File: src/rtl/ctrl_fsm_smac_pkg.sv
// Shared types for the SMAC control FSM.
// State encoding and watchdog default.
package ctrl_pkg;

  typedef enum logic [3:0] {
    IDLE,
    CFG,
    WLOAD,
    ACC1,
    ACC2,
    ACC3,
    QUANT,
    WB,
    VEND,
    VCHK,
    FIN
  } ctrl_state_t;

  localparam int QTO_DEF = 64;

endpackage

File: src/rtl/ctrl_fsm_smac_if.sv
// Status flags in, counter strobes out,
// between the SMAC control FSM and its counter top.
interface ctrl_fsm_smac_if;

  logic start;
  logic wt_valid;
  logic act_valid;
  logic wb_ready;
  logic cnt_sr_w7;
  logic bit_m;
  logic term_ac1;
  logic term_ac2;
  logic last_fil;
  logic remW;
  logic done_quant;
  logic relu_done;
  logic op_done;

  logic cnt_load;
  logic cnt_clear_start;
  logic cnt_clear_finish;
  logic cnt_clear_vol;
  logic wei_load;
  logic w_en_w;
  logic w_and_s_ac1;
  logic valid_ac2;
  logic valid_ac3;
  logic act_wb;
  logic cnt_in_vol;
  logic busy;
  logic done;
  logic err;

  modport master (
    output start, wt_valid, act_valid, wb_ready,
    output cnt_sr_w7, bit_m, term_ac1, term_ac2,
    output last_fil, remW, done_quant,
    output relu_done, op_done,
    input  cnt_load, cnt_clear_start,
    input  cnt_clear_finish, cnt_clear_vol,
    input  wei_load, w_en_w, w_and_s_ac1,
    input  valid_ac2, valid_ac3, act_wb,
    input  cnt_in_vol, busy, done, err
  );

  modport slave (
    input  start, wt_valid, act_valid, wb_ready,
    input  cnt_sr_w7, bit_m, term_ac1, term_ac2,
    input  last_fil, remW, done_quant,
    input  relu_done, op_done,
    output cnt_load, cnt_clear_start,
    output cnt_clear_finish, cnt_clear_vol,
    output wei_load, w_en_w, w_and_s_ac1,
    output valid_ac2, valid_ac3, act_wb,
    output cnt_in_vol, busy, done, err
  );

endinterface

File: src/rtl/ctrl_fsm_smac.sv
// SMAC main control FSM: weight load, bit-serial MAC,
// quantization with watchdog, write-back, volume bookkeeping.
module ctrl_fsm_smac
  import ctrl_pkg::*;
#(
  parameter int Pw  = 4,
  parameter int Pa  = 8,
  parameter int QTO = QTO_DEF
) (
  input logic            clk,
  input logic            rst,
  ctrl_fsm_smac_if.slave bus
);

  localparam int WDW = $clog2(QTO + 1);
  localparam logic [WDW-1:0] WD_TO  = WDW'(QTO - 1);
  localparam logic [WDW-1:0] WD_MAX = WDW'(QTO);
  localparam int unused_prec = Pw + Pa;

  ctrl_state_t    state;
  ctrl_state_t    state_nx;
  logic [WDW-1:0] wd;
  logic           err_q;
  logic           wd_to;
  logic           unused_flags;

  // remW and bit_m only gate the counters
  assign unused_flags = ^{bus.bit_m, bus.remW};

  assign wd_to = (state == QUANT) && !bus.done_quant
               && (wd == WD_TO);

  always_ff @(posedge clk) begin
    if (rst) begin
      state <= IDLE;
      wd    <= '0;
      err_q <= 1'b0;
    end else begin
      state <= state_nx;
      if (state != QUANT)
        wd <= '0;
      else if (wd != WD_MAX)
        wd <= wd + WDW'(1);
      if (state == IDLE && bus.start)
        err_q <= 1'b0;
      else if (wd_to)
        err_q <= 1'b1;
    end
  end

  assign bus.busy = (state != IDLE);
  assign bus.done = (state == FIN);
  assign bus.err  = err_q;

  always_comb begin
    state_nx             = state;
    bus.cnt_load         = 1'b0;
    bus.cnt_clear_start  = 1'b0;
    bus.cnt_clear_finish = 1'b0;
    bus.cnt_clear_vol    = 1'b0;
    bus.wei_load         = 1'b0;
    bus.w_en_w           = 1'b0;
    bus.w_and_s_ac1      = 1'b0;
    bus.valid_ac2        = 1'b0;
    bus.valid_ac3        = 1'b0;
    bus.act_wb           = 1'b0;
    bus.cnt_in_vol       = 1'b0;
    unique case (state)
      IDLE: if (bus.start) state_nx = CFG;
      CFG: begin
        bus.cnt_load         = 1'b1;
        bus.cnt_clear_start  = 1'b1;
        bus.cnt_clear_finish = 1'b1;
        bus.cnt_clear_vol    = 1'b1;
        state_nx             = WLOAD;
      end
      WLOAD: begin
        bus.wei_load = bus.wt_valid;
        if (bus.wt_valid && bus.cnt_sr_w7)
          state_nx = ACC1;
      end
      ACC1: begin
        bus.w_and_s_ac1 = bus.act_valid;
        if (bus.act_valid && bus.term_ac1)
          state_nx = ACC2;
      end
      ACC2: begin
        bus.valid_ac2 = 1'b1;
        bus.w_en_w    = 1'b1;
        state_nx      = bus.term_ac2 ? ACC3 : ACC1;
      end
      ACC3: begin
        bus.valid_ac3 = 1'b1;
        state_nx      = bus.last_fil ? QUANT : WLOAD;
      end
      QUANT: begin
        if (bus.done_quant)
          state_nx = WB;
        else if (wd_to)
          state_nx = IDLE;
      end
      WB: begin
        bus.act_wb = bus.wb_ready;
        if (bus.wb_ready && bus.relu_done)
          state_nx = VEND;
      end
      VEND: begin
        bus.cnt_in_vol       = 1'b1;
        bus.cnt_clear_finish = 1'b1;
        state_nx             = VCHK;
      end
      VCHK: begin
        if (bus.op_done) begin
          state_nx = FIN;
        end else begin
          bus.cnt_clear_start = 1'b1;
          state_nx            = WLOAD;
        end
      end
      FIN:     state_nx = IDLE;
      default: state_nx = IDLE;
    endcase
  end

endmodule
File: src/flat_wrapper.sv
// flat-port wrapper written by rule: the top's interface ports become plain ports
module ctrl_fsm_smac_flat import ctrl_pkg::*;
#(
  parameter int Pw  = 4,
  parameter int Pa  = 8,
  parameter int QTO = QTO_DEF
)
  (clk, rst, bus_start, bus_wt_valid, bus_act_valid, bus_wb_ready, bus_cnt_sr_w7, bus_bit_m, bus_term_ac1, bus_term_ac2, bus_last_fil, bus_remW, bus_done_quant, bus_relu_done, bus_op_done, bus_cnt_load, bus_cnt_clear_start, bus_cnt_clear_finish, bus_cnt_clear_vol, bus_wei_load, bus_w_en_w, bus_w_and_s_ac1, bus_valid_ac2, bus_valid_ac3, bus_act_wb, bus_cnt_in_vol, bus_busy, bus_done, bus_err);
  ctrl_fsm_smac_if bus_i ();
  input logic clk;
  input logic rst;
  input wire logic [$bits(bus_i.start)-1:0] bus_start;
  input wire logic [$bits(bus_i.wt_valid)-1:0] bus_wt_valid;
  input wire logic [$bits(bus_i.act_valid)-1:0] bus_act_valid;
  input wire logic [$bits(bus_i.wb_ready)-1:0] bus_wb_ready;
  input wire logic [$bits(bus_i.cnt_sr_w7)-1:0] bus_cnt_sr_w7;
  input wire logic [$bits(bus_i.bit_m)-1:0] bus_bit_m;
  input wire logic [$bits(bus_i.term_ac1)-1:0] bus_term_ac1;
  input wire logic [$bits(bus_i.term_ac2)-1:0] bus_term_ac2;
  input wire logic [$bits(bus_i.last_fil)-1:0] bus_last_fil;
  input wire logic [$bits(bus_i.remW)-1:0] bus_remW;
  input wire logic [$bits(bus_i.done_quant)-1:0] bus_done_quant;
  input wire logic [$bits(bus_i.relu_done)-1:0] bus_relu_done;
  input wire logic [$bits(bus_i.op_done)-1:0] bus_op_done;
  output wire logic [$bits(bus_i.cnt_load)-1:0] bus_cnt_load;
  output wire logic [$bits(bus_i.cnt_clear_start)-1:0] bus_cnt_clear_start;
  output wire logic [$bits(bus_i.cnt_clear_finish)-1:0] bus_cnt_clear_finish;
  output wire logic [$bits(bus_i.cnt_clear_vol)-1:0] bus_cnt_clear_vol;
  output wire logic [$bits(bus_i.wei_load)-1:0] bus_wei_load;
  output wire logic [$bits(bus_i.w_en_w)-1:0] bus_w_en_w;
  output wire logic [$bits(bus_i.w_and_s_ac1)-1:0] bus_w_and_s_ac1;
  output wire logic [$bits(bus_i.valid_ac2)-1:0] bus_valid_ac2;
  output wire logic [$bits(bus_i.valid_ac3)-1:0] bus_valid_ac3;
  output wire logic [$bits(bus_i.act_wb)-1:0] bus_act_wb;
  output wire logic [$bits(bus_i.cnt_in_vol)-1:0] bus_cnt_in_vol;
  output wire logic [$bits(bus_i.busy)-1:0] bus_busy;
  output wire logic [$bits(bus_i.done)-1:0] bus_done;
  output wire logic [$bits(bus_i.err)-1:0] bus_err;
  assign bus_i.start = bus_start;
  assign bus_i.wt_valid = bus_wt_valid;
  assign bus_i.act_valid = bus_act_valid;
  assign bus_i.wb_ready = bus_wb_ready;
  assign bus_i.cnt_sr_w7 = bus_cnt_sr_w7;
  assign bus_i.bit_m = bus_bit_m;
  assign bus_i.term_ac1 = bus_term_ac1;
  assign bus_i.term_ac2 = bus_term_ac2;
  assign bus_i.last_fil = bus_last_fil;
  assign bus_i.remW = bus_remW;
  assign bus_i.done_quant = bus_done_quant;
  assign bus_i.relu_done = bus_relu_done;
  assign bus_i.op_done = bus_op_done;
  assign bus_cnt_load = bus_i.cnt_load;
  assign bus_cnt_clear_start = bus_i.cnt_clear_start;
  assign bus_cnt_clear_finish = bus_i.cnt_clear_finish;
  assign bus_cnt_clear_vol = bus_i.cnt_clear_vol;
  assign bus_wei_load = bus_i.wei_load;
  assign bus_w_en_w = bus_i.w_en_w;
  assign bus_w_and_s_ac1 = bus_i.w_and_s_ac1;
  assign bus_valid_ac2 = bus_i.valid_ac2;
  assign bus_valid_ac3 = bus_i.valid_ac3;
  assign bus_act_wb = bus_i.act_wb;
  assign bus_cnt_in_vol = bus_i.cnt_in_vol;
  assign bus_busy = bus_i.busy;
  assign bus_done = bus_i.done;
  assign bus_err = bus_i.err;
  ctrl_fsm_smac #(.Pw(Pw), .Pa(Pa), .QTO(QTO)) u_core (.clk(clk), .rst(rst), .bus(bus_i));
endmodule
File: config.mk
export PLATFORM = asap7
export DESIGN_NAME = ctrl_fsm_smac_flat
export DESIGN_NICKNAME = d
export VERILOG_FILES = /design/src/rtl/ctrl_fsm_smac_pkg.sv /design/src/rtl/ctrl_fsm_smac_if.sv /design/src/rtl/ctrl_fsm_smac.sv /design/src/flat_wrapper.sv
export SDC_FILE = /design/constraint.sdc
export NUM_CORES = 1
export LEC_CHECK = 0
export ABC_AREA = 1
export BUFFER_PORTS_ARGS = -buffer_cell BUFx2_ASAP7_75t_R
export CAP_MARGIN = 20
export CORE_MARGIN = 1
export CORE_UTILIZATION = 45
export CORNER = TC
export CTS_CLUSTER_SIZE = 28
export DETAILED_ROUTE_END_ITERATION = 10
export GPL_ROUTABILITY_DRIVEN = 0
export PLACE_DENSITY_LB_ADDON = 0.08
export SYNTH_ARGS = -nofsm -noshare
export SYNTH_HDL_FRONTEND = slang
export SYNTH_SLANG_ARGS = --single-unit
File: constraint.sdc
# times in ps, capacitances in fF
create_clock -name clk -period 220 [get_ports clk]
set_input_delay 22 -clock clk [delete_from_list [all_inputs] [get_ports clk]]
set_output_delay 22 -clock clk [all_outputs]
set_load 10 [all_outputs]
After elaboration in Yosys (flattened, before gate mapping)

Cells that the tools add are included.

Register bits after elaboration: 12
Input bits: 15
Output and inout port bits: 14

Add/sub/neg operators: 1
Eq/ne operators: 18
Muxes and demuxes: 20
Reduce and logical (&&, ||, !) cells: 13

Operators with widths:

| kind                                                            | count |
|---|---|
| 4-bit case mux with 10 select lines                             | 1 |
| 4-bit two-way mux                                               | 7 |
| 4-bit by 3-bit == test with 1-bit output, second input constant | 4 |
| 4-bit == test, second input constant                            | 3 |
| 1-bit two-way mux                                               | 9 |
| 4-bit by 2-bit == test with 1-bit output, second input constant | 2 |
| 7-bit by 1-bit adder with 7-bit output, second input constant   | 1 |
| 7-bit by 6-bit == test with 1-bit output, second input constant | 1 |
| 7-bit != test, second input constant                            | 1 |
| 1-bit logical AND                                               | 6 |
| 3-bit two-way mux                                               | 2 |
| 2-bit by 1-bit != test with 1-bit output, second input constant | 3 |
| 2-bit OR reduction                                              | 3 |
| 5-bit AND reduction                                             | 1 |
| 4-bit by 1-bit == test with 1-bit output, second input constant | 1 |
| 4-bit zero test                                                 | 1 |
| 4-bit by 3-bit != test with 1-bit output, second input constant | 1 |
| 4-bit nonzero test                                              | 1 |
| 3-bit by 2-bit != test with 1-bit output, second input constant | 1 |
| 2-bit != test, second input constant                            | 1 |
| 1-bit case mux with 2 select lines                              | 1 |
| 1-bit zero test                                                 | 1 |

Logic depth before layout (Yosys ltp)

Gate-level depths: netlist of the first run.

Depth in word-level cells: 6
Depth in mapped cells: 8

Least setup slack after synthesis of the first run

OpenSTA, ideal clock, no wires.

Path type: register to register
Start: reg u_core.state[1]
End: reg u_core.err_q, in the netlist u_core.bus.err
Library setup time: 16.7 ps
Data arrival time: 246.3 ps
Path slack: -43.0 ps
Stages on the path, launching flop included: 6
Period minus slack after synthesis: 263.0 ps
Cell sequence: DFFHQNx1 > NAND2x2 > NOR2x2 > INVx1 > OA21x2 > AND2x2

Longest elaborated chain between the ends: 3

Ends and longest elaborated chain:

| what                                                                               | line                                     | source |
|---|---|---|
| start, declared                                                                    | ctrl_fsm_smac.sv:20                      | `ctrl_state_t state;` |
| start signal, assigned                                                             | ctrl_fsm_smac.sv:39                      | `state <= state_nx;` |
| 4-bit by 3-bit == test with 1-bit output / 4-bit zero test (equally long branches) | ctrl_fsm_smac.sv:30, ctrl_fsm_smac.sv:44 |  |
| 1-bit logical AND (on tied branches)                                               | ctrl_fsm_smac.sv:30, ctrl_fsm_smac.sv:44 |  |
| 1-bit logical AND / 2-bit OR reduction (equally long branches)                     | n/a                                      |  |
| end signal, assigned                                                               | ctrl_fsm_smac.sv:37                      | `err_q <= 1'b0;` |
| end signal, assigned                                                               | ctrl_fsm_smac.sv:45                      | `err_q <= 1'b0;` |
| end signal, assigned                                                               | ctrl_fsm_smac.sv:47                      | `err_q <= 1'b1;` |
| end, declared                                                                      | ctrl_fsm_smac.sv:23                      | `logic err_q;` |

Several ways; a longest one is shown, not always the timed one.
A chain may end at the register's enable or synchronous reset.

Final worst setup path of the first run

Start: reg u_core.state[3]
End: out bus_wei_load

Longest elaborated chain between the ends: 2

Ends and longest elaborated chain:

| what                                     | line                | source |
|---|---|---|
| 4-bit by 2-bit == test with 1-bit output | ctrl_fsm_smac.sv:68 | `unique case (state)` |
| 1-bit two-way mux                        | ctrl_fsm_smac.sv:68 |  |
| end, declared                            | flat_wrapper.sv:29  | `output wire logic [$bits(bus_i.wei_load)-1:0] bus_wei_load;` |

Every way passes these cells.

==> summary.log, run 1 <==
[critical_path] data required time of the worst path 198 ps
[final_layout] final layout net count 223
[cts] clock sink count 12
[logic_synthesis] proportion of netlist area held by the largest area contributor 23.5%
[routing] routed length on M2 142 um
[timing] Max-Slew Margin vs Limit 81.2%
[global_route] total routing resource utilization after global routing 7.52%
[run_status] result of the run finished, violations left
[routing] count of TritonRoute iterations in the first routing pass 2
[timing] final setup fails 18
[cts] H-tree depth 1
[cts] Root Buffer BUFx2_ASAP7_75t_R
[global_route] maximum number of pins on one net before global-route repair 8
[timing] slew of the pin with the lowest slew margin 60.3 ps
[logic_synthesis] area fraction in compound gates after synthesis 13.8%
[logic_synthesis] syn_nets 142
[critical_path] depth of the worst register-to-register path 6
[final_layout] area delta synth->final 73.3%
[routing] total number of vias 1372
[placed_design] post-place setup slack -10.0 ps
[logic_synthesis] number of standard cells after synthesis 127
[floorplan] width of the die 7.75 um
[final_layout] combined area of the multi-input logic cells 11.1 um2
[timing] crit path time final 256 ps
[logic_synthesis] post-synthesis xor/xnor area fraction 2.16%
[min_path] worst hold path startpoint rst
[placed_design] instance area after placement 20.4 um2
[logic_synthesis] area share of fa/ha/maj cells after synthesis 0%
[pwr] switching share of power 46.0%
[critical_path] Critical Path Fanout Max 4
[logic_synthesis] syn_area_per_cell 0.117 um2
[critical_path] type of origin of the critical path register
[final_layout] summed area of non-filler cells in the final layout 25.8 um2
[routing] count of routing violations after the opening detailed-route iteration 21
[pwr] sequential power share 17.3%
[timing] RSZ-0062 raised after global routing true
[cts] total CTS buffers 3
[min_path] Min-Delay Path Class in2reg
[final_layout] share of post-route cells with drive strength above 1 62.3%
[floorplan] Core Footprint 30.6 um2
[logic_synthesis] simple-gate area share of the yosys netlist 51.9%
[global_route] Congestion Overflow GR 0
[cts] clock tree from TritonCTS built
[run] Max-Cap Viols 0
[floorplan] FP Rows 20
[final_layout] non-filler instance count after layout 247
[pwr] NetSw 232 uW
[min_path] Worst Hold End u_core.state[2]$_SDFFE_PP0P_
[pwr] total power 505 uW
[logic_synthesis] main combinational cell family by area after synthesis simple AND/OR/NAND/NOR gates
[timing] Max Clock Freq 3900 MHz
[routing] WL/cell 1.58 um
[placed_design] placed cells 218
[cts] clock latency reported for the late side of the worst-skew pair 42 ps
[pwr] Worst VDD drop 16300 uV
[pwr] PD cells 19600 nW/um2
[logic_synthesis] Unique masters post-synth 24
[final_layout] commonest non-fill, non-tap cell in the layout BUFx3_ASAP7_75t_R
[pwr] Clock power frac 9.0%
[final_layout] commonest cells after routing, fill and taps aside BUFx3_ASAP7_75t_R (36), BUFx6f_ASAP7_75t_R (28), BUFx2_ASAP7_75t_R (17), INVx1_ASAP7_75t_R (14)
[timing] setup skew after layout 3.01 ps
[final_layout] Fillers 129
[global_route] number of global-route vias before repair 1338
[routing] number of nets still failing antenna checks after routing 0
[floorplan] die height 7.75 um
[pwr] internal power component 273 uW
[timing] TNS Setup -465 ps
[critical_path] CP arrival 234 ps
[logic_synthesis] number of synthesized register bits 12
[timing] pins over their slew limit 0
[critical_path] R2R Path End u_core.state[3]$_SDFFE_PP0P_
[pwr] Comb pwr share 73.7%
[cts] CTS clk-pin slew, worst paths 26 ps
[floorplan] die footprint 60.0 um2
[critical_path] Largest stage delay, worst path 73 ps
[pwr] Lkg Pwr 32.2 nW
[cts] number of buffers between clock root and the deepest sink 2
[critical_path] startpoint of the lowest-slack register-to-register path u_core.state[0]$_SDFFE_PP0P_
[run_status] failing checks setup timing
[critical_path] cell-by-cell listing of the critical path BUFx3 -> AND2x4 -> BUFx6f -> AND3x1 -> BUFx6f
[final_layout] area taken by flip-flops and latches 3.54 um2
[global_route] wire length of the first global-routing pass 580 um
[placed_design] final HPWL from detailed placement 273 um
[routing] Detailed Route WL 391 um
[routing] via-per-instance ratio 5.55
[routing] Post-route DRC 0
[logic_synthesis] number of warning messages in the yosys log 1
[routing] sum of M3 wire segment lengths after detailed routing 201 um
[critical_path] sum of buffers and inverters on the critical path 3
[logic_synthesis] top post-synthesis cells by area DFFHQNx1_ASAP7_75t_R (24%), NOR2x1_ASAP7_75t_R (10%), NAND2x1_ASAP7_75t_R (9.4%), AOI21x1_ASAP7_75t_R (7.8%), NAND3x1_ASAP7_75t_R (6.5%)
[final_layout] antenna fix cells 0
[critical_path] CP most frequent cell BUFx6f_ASAP7_75t_R
[placed_design] Port Buf Inserts 26
[critical_path] flop-to-flop setup slack -23 ps
[min_path] Worst Hold Path Cells 3
[timing] least setup slack across all paths after layout -36.3 ps
[critical_path] critical path's top delay family flip-flops
[timing] Final period util 116%
[critical_path] type of the worst setup path reg2out
[critical_path] Critical Path Slowest Stage Cell DFFHQNx1_ASAP7_75t_R
[floorplan] initial core utilization 48.6%
[routing] M4 Wirelength 34 um
[logic_synthesis] area leader, netlist DFFHQNx1_ASAP7_75t_R
[timing] Hold Violations, Final 0
[critical_path] CP Capture Type output pin
[logic_synthesis] sequential-to-total area share from yosys stat 23.5%
[logic_synthesis] Post-Syn Area 14.9 um2
[floorplan] number of I/O pins 29
-- stage by stage --
| stage | hold WS [ps] | utilization, % |
|---|---|---|
| global placement | 34.3 | 66.8 |
| finish | 3.51 | 84.2 |
| detailed placement | 34.7 | 66.8 |
| floorplan | 14.8 | - |
| CTS | 3.52 | 78.8 |
| global route | 3.00 | 84.2 |
-- how the worst max path moves through the flow --
stage | depth (start not counted) | start | to | slack [ps]
after global placement | 6 | u_core.state[0]$_SDFFE_PP0P_ | u_core.state[3]$_SDFFE_PP0P_ | -6
after floorplan | 6 | u_core.state[0]$_SDFFE_PP0P_ | u_core.state[1]$_SDFFE_PP0P_ | -17
final | 5 | u_core.state[3]$_SDFFE_PP0P_ | bus_wei_load | -36
after global routing | 5 | u_core.state[3]$_SDFFE_PP0P_ | bus_wei_load | -40
after CTS | 5 | u_core.state[0]$_SDFFE_PP0P_ | bus_cnt_clear_finish | -35
after detailed placement | 6 | u_core.state[0]$_SDFFE_PP0P_ | u_core.state[3]$_SDFFE_PP0P_ | -10
-- power groups by stage --
| stage | clock network, mW | registers, mW | logic (mW) |
|---|---|---|---|
| after floorplan | 0 | 0.0886 | 0.187 |
| after global placement | 0 | 0.0885 | 0.259 |
| after detailed placement | 0 | 0.0888 | 0.261 |
| after CTS | 0.0454 | 0.0852 | 0.336 |
| after global routing | 0.0473 | 0.0877 | 0.382 |
| final | 0.0455 | 0.0872 | 0.372 |
-- tightest hold or removal path: cells and delay by family --
family	cells	cell delay [ps]
buf+inv	2	33
compound gates	1	9
-- registers in the layout (all words and copies together) (netlist names) --
name / cells
u_core.bus.err: 1
u_core.wd: 7
u_core.state: 4
-- synth_stat cells --
cell type,number
XOR2x2_ASAP7_75t_R,1
AO21x1_ASAP7_75t_R,2
OR4x1_ASAP7_75t_R,1
INVx3_ASAP7_75t_R,2
NOR2x1_ASAP7_75t_R,17
BUFx6f_ASAP7_75t_R,1
OA21x2_ASAP7_75t_R,3
OR5x1_ASAP7_75t_R,1
INVx1_ASAP7_75t_R,18
AND4x2_ASAP7_75t_R,1
NAND2x1_ASAP7_75t_R,16
DFFHQNx1_ASAP7_75t_R,12
NOR2x2_ASAP7_75t_R,6
AND2x2_ASAP7_75t_R,5
AOI211x1_ASAP7_75t_R,1
BUFx2_ASAP7_75t_R,2
OAI21x1_ASAP7_75t_R,2
AOI21x1_ASAP7_75t_R,10
AND3x1_ASAP7_75t_R,8
INVx2_ASAP7_75t_R,1
NAND2x2_ASAP7_75t_R,6
NAND3x1_ASAP7_75t_R,6
NOR3x1_ASAP7_75t_R,4
XNOR2x2_ASAP7_75t_R,1
-- repair_timing --
item / 4_1_cts / 5_1_grt
endpoints found under the hold margin: 2 / 0
pin swaps: 10 / 25
hold buffers: 1 / 0
setup buffers: 17 / 8
gates resized for setup: 58 / 20
setup endpoints to repair: 19 / 24
-- routing by layer --
metal  vias up  track usage (%)  part of all wire, %
M1         558                -                    -
M2         736             16.6                   36
M3          66             15.8                   51
M4          12             2.66                  8.7
M5           0             1.36                  3.3
M6           0                0                    0
M7           -                0                    0
-- logic make-up (layout without fill, tap and decap cells) --
family / count (synthesis) / count (layout)
and+or+nand+nor: 71 / 71
buffers and inverters: 24 / 104
AOI/OAI and AO/OA: 18 / 18
DFF: 12 / 12
xor gates and xnor gates: 2 / 2
-- layout make-up --
cell class | count | area share [%]
tap | 40 | 4.52
multi-input combinational | 91 | 43.2
inverter | 21 | 4.24
clock buffer | 4 | 1.30
sequential | 12 | 13.7
timing repair buffer | 79 | 33.0
(Power assumes the default switching activity.)
==> run 2, diff against run 1 <==
--- a/config.mk
+++ b/config.mk
@@ -8,6 +8,7 @@
 export ABC_AREA = 1
 export BUFFER_PORTS_ARGS = -buffer_cell BUFx2_ASAP7_75t_R
 export CAP_MARGIN = 20
+export CORE_ASPECT_RATIO = 0.7
 export CORE_MARGIN = 1
 export CORE_UTILIZATION = 45
 export CORNER = TC
==> summary.log, run 2 (synthesis gave the netlist of run 1 again) <==
[final_layout] area delta synth->final 63.4% [was 73.3%]
[placed_design] final HPWL from detailed placement 252 um [was 273 um]
[final_layout] final layout net count 212 [was 223]
[timing] RSZ-0062 raised after global routing true [unchanged]
[floorplan] initial core utilization 47.6% [was 48.6%]
[global_route] number of global-route vias before repair 1282 [was 1338]
[routing] Post-route DRC 0 [unchanged]
[run_status] result of the run finished, violations left [unchanged]
[critical_path] CP Capture Type output pin [unchanged]
[timing] Max Clock Freq 3850 MHz [was 3900 MHz]
[timing] slew of the pin with the lowest slew margin 56.1 ps [was 60.3 ps]
[timing] Final period util 118% [was 116%]
[critical_path] type of origin of the critical path register [unchanged]
[cts] clock sink count 12 [unchanged]
[routing] count of TritonRoute iterations in the first routing pass 3 [was 2]
[floorplan] die footprint 60.4 um2 [was 60.0 um2]
[global_route] wire length of the first global-routing pass 585 um [was 580 um]
[routing] total number of vias 1285 [was 1372]
[timing] Max-Slew Margin vs Limit 82.5% [was 81.2%]
[floorplan] number of I/O pins 29 [unchanged]
[placed_design] placed cells 207 [was 218]
[final_layout] antenna fix cells 0 [unchanged]
[critical_path] R2R Path End u_core.state[3]$_SDFFE_PP0P_ [unchanged]
[final_layout] core occupancy in the finished layout 77.8% [was 84.2%]
[timing] Hold Violations, Final 0 [unchanged]
[cts] CTS clk-pin slew, worst paths 24 ps [was 26 ps]
[routing] Detailed Route WL 355 um [was 391 um]
[final_layout] Reg with most FFs u_core.wd [unchanged]
[final_layout] commonest non-fill, non-tap cell in the layout BUFx3_ASAP7_75t_R [unchanged]
[pwr] Lkg Pwr 29.2 nW [was 32.2 nW]
[placed_design] instance area after placement 19.7 um2 [was 20.4 um2]
[run_status] failing checks setup timing [unchanged]
[critical_path] flop-to-flop setup slack -31 ps [was -23 ps]
[routing] via-per-instance ratio 5.59 [was 5.55]
[cts] Root Buffer BUFx2_ASAP7_75t_R [unchanged]
[floorplan] width of the die 8.87 um [was 7.75 um]
[min_path] worst hold path startpoint rst [unchanged]
[cts] H-tree depth 1 [unchanged]
[global_route] maximum number of pins on one net before global-route repair 8 [unchanged]
[routing] WL/cell 1.54 um [was 1.58 um]
[min_path] Worst Hold Path Cells 3 [unchanged]
[final_layout] flip-flop count of the largest register, all copies and words added 7 [unchanged]
[final_layout] summed area of non-filler cells in the final layout 24.3 um2 [was 25.8 um2]
[global_route] total routing resource utilization after global routing 7.83% [was 7.52%]
[timing] least setup slack across all paths after layout -39.8 ps [was -36.3 ps]
[min_path] Worst Hold End u_core.state[0]$_SDFFE_PP0P_ [was u_core.state[2]$_SDFFE_PP0P_]
[pwr] PD cells 19700 nW/um2 [was 19600 nW/um2]
[cts] clock latency reported for the late side of the worst-skew pair 42 ps [about the same]
[critical_path] CP arrival 238 ps [was 234 ps]
[routing] routed length on M2 143 um [was 142 um]
[cts] clock tree from TritonCTS built [unchanged]
[timing] final setup fails 18 [unchanged]
[placed_design] Port Buf Inserts 26 [unchanged]
[global_route] Congestion Overflow GR 0 [unchanged]
[routing] number of nets still failing antenna checks after routing 0 [unchanged]
[critical_path] depth of the worst register-to-register path 7 [was 6]
[timing] crit path time final 260 ps [was 256 ps]
[final_layout] non-filler instance count after layout 230 [was 247]
[floorplan] FP Rows 17 [was 20]
[cts] total CTS buffers 3 [unchanged]
[floorplan] Core Footprint 31.2 um2 [was 30.6 um2]
[timing] setup skew after layout 2.54 ps [was 3.01 ps]
[critical_path] data required time of the worst path 198 ps [about the same]
[critical_path] type of the worst setup path reg2out [unchanged]
[routing] sum of M3 wire segment lengths after detailed routing 163 um [was 201 um]
[critical_path] startpoint of the lowest-slack register-to-register path u_core.state[1]$_SDFFE_PP0P_ [was u_core.state[0]$_SDFFE_PP0P_]
[run] Max-Cap Viols 0 [unchanged]
[min_path] Min-Delay Path Class in2reg [unchanged]
[critical_path] Critical Path Fanout Max 5 [was 4]
[floorplan] die height 6.81 um [was 7.75 um]
[cts] number of buffers between clock root and the deepest sink 2 [unchanged]
[routing] M4 Wirelength 37 um [was 34 um]
[final_layout] share of post-route cells with drive strength above 1 60.2% [was 62.3%]
[final_layout] commonest cells after routing, fill and taps aside BUFx3_ASAP7_75t_R (30), BUFx6f_ASAP7_75t_R (24), BUFx2_ASAP7_75t_R (17), INVx1_ASAP7_75t_R (14), NOR2x1_ASAP7_75t_R (14) [was BUFx3_ASAP7_75t_R (36), BUFx6f_ASAP7_75t_R (28), BUFx2_ASAP7_75t_R (17), INVx1_ASAP7_75t_R (14)]
[routing] count of routing violations after the opening detailed-route iteration 12 [was 21]
[pwr] Worst VDD drop 5350 uV [was 16300 uV]
[timing] pins over their slew limit 0 [unchanged]
run 2: cell types whose count changed in the layout (fill, tap and decap cells not counted), sizes merged:
cell | before | now
BUF | 83 | 72
run 2: per-layer routing:
layer	global-route usage, %	vias up	share of wire (%)
M5	1.16	0	2.8
M7	0	-	0
M3	15.6	62	46
M6	0	0	0
M4	3.09	12	10
M1	-	536	-
M2	18.0	675	40
run 2: where the power goes:
group / switching, mW / total (mW) / internal [mW]
sequential: 0.0122 / 0.0871 / 0.0749
clock: 0.0230 / 0.0453 / 0.0223
combinational: 0.190 / 0.346 / 0.156
total: 0.225 / 0.478 / 0.253
run 2: critical path, stage by stage, from the launching register on:
cell and delay [ps]:
DFFHQNx2_ASAP7_75t_R 85, NAND2x2_ASAP7_75t_R 37, NOR2x2_ASAP7_75t_R 20, AO21x2_ASAP7_75t_R 29, BUFx6f_ASAP7_75t_R 23
run 2: final cells by class:
cell class | count | area [um2]
repair buffers | 68 | 7.14
flip-flops and latches | 12 | 3.56
inverters | 21 | 1.08
fillers | 152 | 6.93
clock buffers | 4 | 0.335
multi-input cells | 91 | 11.2
well taps | 34 | 0.991
run 2: worst max-delay path by stage:
stage	from	cells after the start	endpoint	slack, ps
2_1_floorplan	u_core.state[0]$_SDFFE_PP0P_	6	u_core.state[1]$_SDFFE_PP0P_	-17
3_3_place_gp	u_core.state[0]$_SDFFE_PP0P_	6	u_core.state[3]$_SDFFE_PP0P_	-13
3_5_place_dp	u_core.state[0]$_SDFFE_PP0P_	6	u_core.state[3]$_SDFFE_PP0P_	-16
4_1_cts	u_core.state[1]$_SDFFE_PP0P_	5	bus_busy	-38
5_1_grt	u_core.state[1]$_SDFFE_PP0P_	4	bus_cnt_clear_finish	-45
6_report	u_core.state[1]$_SDFFE_PP0P_	4	bus_cnt_clear_finish	-40
run 2: repair_timing:
item	in CTS	in global routing
setup endpoints to repair	19	21
hold buffers	1	0
pin swaps	19	8
setup buffers	15	5
cloned	0	0
resized for setup	60	11
endpoints found under the hold margin	2	0
run 2: metrics by stage:
| step | total power, mW | worst slack, ps | TNS (ps) | hold WS, ps |
|---|---|---|---|---|
| floorplan | 0.276 | -16.7 | -87.6 | 14.8 |
| global placement | 0.346 | -12.7 | -23.1 | 34.5 |
| detailed placement | 0.347 | -16.2 | -41.8 | 34.7 |
| CTS | 0.463 | -38.0 | -440 | 3.38 |
| global route | 0.492 | -44.8 | -601 | 3.60 |
| finish | 0.478 | -39.8 | -477 | 3.64 |
==> run 3, diff against run 2 <==
--- a/config.mk
+++ b/config.mk
@@ -15,7 +15,7 @@
 export CTS_CLUSTER_SIZE = 28
 export DETAILED_ROUTE_END_ITERATION = 10
 export GPL_ROUTABILITY_DRIVEN = 0
-export PLACE_DENSITY_LB_ADDON = 0.08
+export PLACE_DENSITY = 0.73
 export SYNTH_ARGS = -nofsm -noshare
 export SYNTH_HDL_FRONTEND = slang
 export SYNTH_SLANG_ARGS = --single-unit
==> summary.log, run 3 (synthesis gave the netlist of run 1 again) <==
[cts] total CTS buffers 3 [unchanged]
[global_route] M4 track utilization from global routing 2.95% [was 3.09%]
[pwr] Lkg Pwr 27.7 nW [was 29.2 nW]
[timing] RSZ-0062 raised after global routing true [unchanged]
[critical_path] data required time of the worst path 198 ps [about the same]
[timing] Max Clock Freq 3890 MHz [was 3850 MHz]
[timing] crit path time final 257 ps [was 260 ps]
[placed_design] Port Buf Inserts 26 [unchanged]
[timing] pins over their slew limit 0 [unchanged]
[critical_path] R2R Path End u_core.state[1]$_SDFFE_PP0P_ [was u_core.state[3]$_SDFFE_PP0P_]
[global_route] wire length of the first global-routing pass 519 um [was 585 um]
[critical_path] sum of buffers and inverters on the critical path 3 [was 1]
[placed_design] instance area after placement 19.7 um2 [about the same]
[timing] Max-Slew Margin vs Limit 84.2% [was 82.5%]
[critical_path] CP arrival 235 ps [was 238 ps]
[floorplan] die height 6.81 um [unchanged]
[min_path] Worst Hold Path Cells 3 [unchanged]
[critical_path] critical path's top delay family flip-flops [unchanged]
[final_layout] flip-flop count of the largest register, all copies and words added 7 [unchanged]
[routing] number of nets still failing antenna checks after routing 0 [unchanged]
[critical_path] Critical Path Fanout Max 4 [was 5]
[global_route] most heavily used metal layer in global routing M2 [unchanged]
[global_route] GRT M3 Usage 13.8% [was 15.6%]
[critical_path] depth of the worst register-to-register path 9 [was 7]
[final_layout] commonest non-fill, non-tap cell in the layout BUFx3_ASAP7_75t_R [unchanged]
[timing] Hold Violations, Final 0 [unchanged]
[floorplan] die footprint 60.4 um2 [unchanged]
[critical_path] CP Capture Type output pin [unchanged]
[global_route] number of global-route vias before repair 1254 [was 1282]
[final_layout] final layout net count 210 [was 212]
[critical_path] startpoint of the lowest-slack register-to-register path u_core.state[1]$_SDFFE_PP0P_ [unchanged]
[cts] clock tree from TritonCTS built [unchanged]
[routing] WL/cell 1.53 um [was 1.54 um]
[global_route] Congestion Overflow GR 0 [unchanged]
[placed_design] post-place setup slack -13.7 ps [was -16.2 ps]
[floorplan] number of I/O pins 29 [unchanged]
[routing] count of routing violations after the opening detailed-route iteration 10 [was 12]
[run] Max-Cap Viols 0 [unchanged]
[global_route] total routing resource utilization after global routing 6.79% [was 7.83%]
[timing] least setup slack across all paths after layout -37.1 ps [was -39.8 ps]
[placed_design] final HPWL from detailed placement 252 um [about the same]
[run_status] result of the run finished, violations left [unchanged]
[global_route] M2 Use GR 14.8% [was 18.0%]
[critical_path] Largest stage delay, worst path 76 ps [was 85 ps]
[cts] clock sink count 12 [unchanged]
[critical_path] type of the worst setup path reg2out [unchanged]
[routing] M4 Wirelength 43 um [was 37 um]
[min_path] worst hold path startpoint rst [unchanged]
[routing] sum of M3 wire segment lengths after detailed routing 169 um [was 163 um]
[critical_path] cell-by-cell listing of the critical path BUFx3 -> NOR2x2 -> BUFx6f -> AND3x1 -> BUFx6f [was NAND2x2 -> NOR2x2 -> AO21x2 -> BUFx6f]
[floorplan] width of the die 8.87 um [unchanged]
[routing] total number of vias 1304 [was 1285]
[timing] Final period util 117% [was 118%]
[min_path] Min-Delay Path Class in2reg [unchanged]
[run_status] failing checks setup timing [unchanged]
[critical_path] flop-to-flop setup slack -26 ps [was -31 ps]
[final_layout] Reg with most FFs u_core.wd [unchanged]
[floorplan] FP Rows 17 [unchanged]
[routing] Detailed Route WL 349 um [was 355 um]
[critical_path] Critical Path Slowest Stage Cell DFFHQNx2_ASAP7_75t_R [unchanged]
[routing] Post-route DRC 0 [unchanged]
[final_layout] area delta synth->final 59.8% [was 63.4%]
[critical_path] type of origin of the critical path register [unchanged]
[final_layout] summed area of non-filler cells in the final layout 23.8 um2 [was 24.3 um2]
[pwr] Worst VDD drop 5430 uV [was 5350 uV]
[timing] slew of the pin with the lowest slew margin 50.5 ps [was 56.1 ps]
[cts] CTS clk-pin slew, worst paths 23 ps [was 24 ps]
[critical_path] CP most frequent cell BUFx6f_ASAP7_75t_R
[timing] TNS Setup -519 ps [was -477 ps]
[routing] count of TritonRoute iterations in the first routing pass 2 [was 3]
[floorplan] Core Footprint 31.2 um2 [unchanged]
[pwr] PD cells 19800 nW/um2 [was 19700 nW/um2]
[floorplan] initial core utilization 47.6% [unchanged]
[cts] number of buffers between clock root and the deepest sink 2 [unchanged]
[routing] routed length on M2 125 um [was 143 um]
[final_layout] commonest cells after routing, fill and taps aside BUFx3_ASAP7_75t_R (28), BUFx6f_ASAP7_75t_R (20), BUFx2_ASAP7_75t_R (17), INVx1_ASAP7_75t_R (14), NOR2x1_ASAP7_75t_R (14) [was BUFx3_ASAP7_75t_R (30), BUFx6f_ASAP7_75t_R (24), BUFx2_ASAP7_75t_R (17), INVx1_ASAP7_75t_R (14), NOR2x1_ASAP7_75t_R (14)]
[routing] via-per-instance ratio 5.72 [was 5.59]
[min_path] Worst Hold End u_core.state[2]$_SDFFE_PP0P_ [was u_core.state[0]$_SDFFE_PP0P_]
[global_route] maximum number of pins on one net before global-route repair 8 [unchanged]
[final_layout] antenna fix cells 0 [unchanged]
[cts] Root Buffer BUFx2_ASAP7_75t_R [unchanged]
[timing] setup skew after layout 2.97 ps [was 2.54 ps]
[cts] H-tree depth 1 [unchanged]
[cts] clock latency reported for the late side of the worst-skew pair 41 ps [was 42 ps]
[timing] final setup fails 18 [unchanged]
[final_layout] share of post-route cells with drive strength above 1 59.3% [was 60.2%]
## run 3: metal layers
metal / vias up / share of wire (%)
M3: 75 / 48
M7: - / 0
M5: 0 / 3.2
M1: 532 / -
M6: 0 / 0
M2: 685 / 36
M4: 12 / 12
## run 3: where the power goes
part / internal, mW / total (mW) / leakage, nW / switching, mW
combinational: 0.152 / 0.342 / 24.6 / 0.190
sequential: 0.0749 / 0.0850 / 2.80 / 0.0101
clock: 0.0222 / 0.0446 / 0.341 / 0.0223
total: 0.250 / 0.472 / 27.7 / 0.222
## run 3: cell type report
class	instances	area (um2)
clock buffers	4	0.335
fillers	150	7.46
inverters	21	1.06
multi-input cells	91	11.0
flip-flops and latches	12	3.54
well taps	34	0.991
repair buffers	66	6.85
## run 3: how the worst max path moves through the flow
stage,depth (start not counted),end,slack (ps),from
after floorplan,6,u_core.state[1]$_SDFFE_PP0P_,-17,u_core.state[0]$_SDFFE_PP0P_
after global placement,6,u_core.state[3]$_SDFFE_PP0P_,-10,u_core.state[0]$_SDFFE_PP0P_
after detailed placement,6,u_core.state[3]$_SDFFE_PP0P_,-14,u_core.state[0]$_SDFFE_PP0P_
after CTS,5,bus_valid_ac3,-38,u_core.state[0]$_SDFFE_PP0P_
after global routing,5,bus_wei_load,-44,u_core.state[1]$_SDFFE_PP0P_
final,5,bus_w_and_s_ac1,-37,u_core.state[1]$_SDFFE_PP0P_
## run 3: tightest hold or removal path, cell delays in order
cell and delay (ps):
BUFx2_ASAP7_75t_R 14, BUFx2_ASAP7_75t_R 20, AOI21x1_ASAP7_75t_R 9
## run 3: what timing repair did
action | CTS | global route
hold endpoints to repair | 2 | 0
setup buffers | 7 | 9
pin swaps | 8 | 11
setup endpoints to repair | 19 | 20
gates cloned | 0 | 0
resized for setup | 43 | 15
hold buffers | 1 | 0
## run 3: stage by stage
| stage | utilization, % | power (mW) | instances | hold WS (ps) |
|---|---|---|---|---|
| 5_1_grt | 76.1 | 0.484 | 228 | 4.68 |
| 3_5_place_dp | 63.1 | 0.350 | 207 | 34.6 |
| 3_3_place_gp | 63.1 | 0.348 | 207 | 34.5 |
| 2_1_floorplan | - | 0.276 | 127 | 14.8 |
| 4_1_cts | 70.8 | 0.438 | 219 | 4.72 |
| 6_report | 76.1 | 0.472 | 228 | 6.30 |
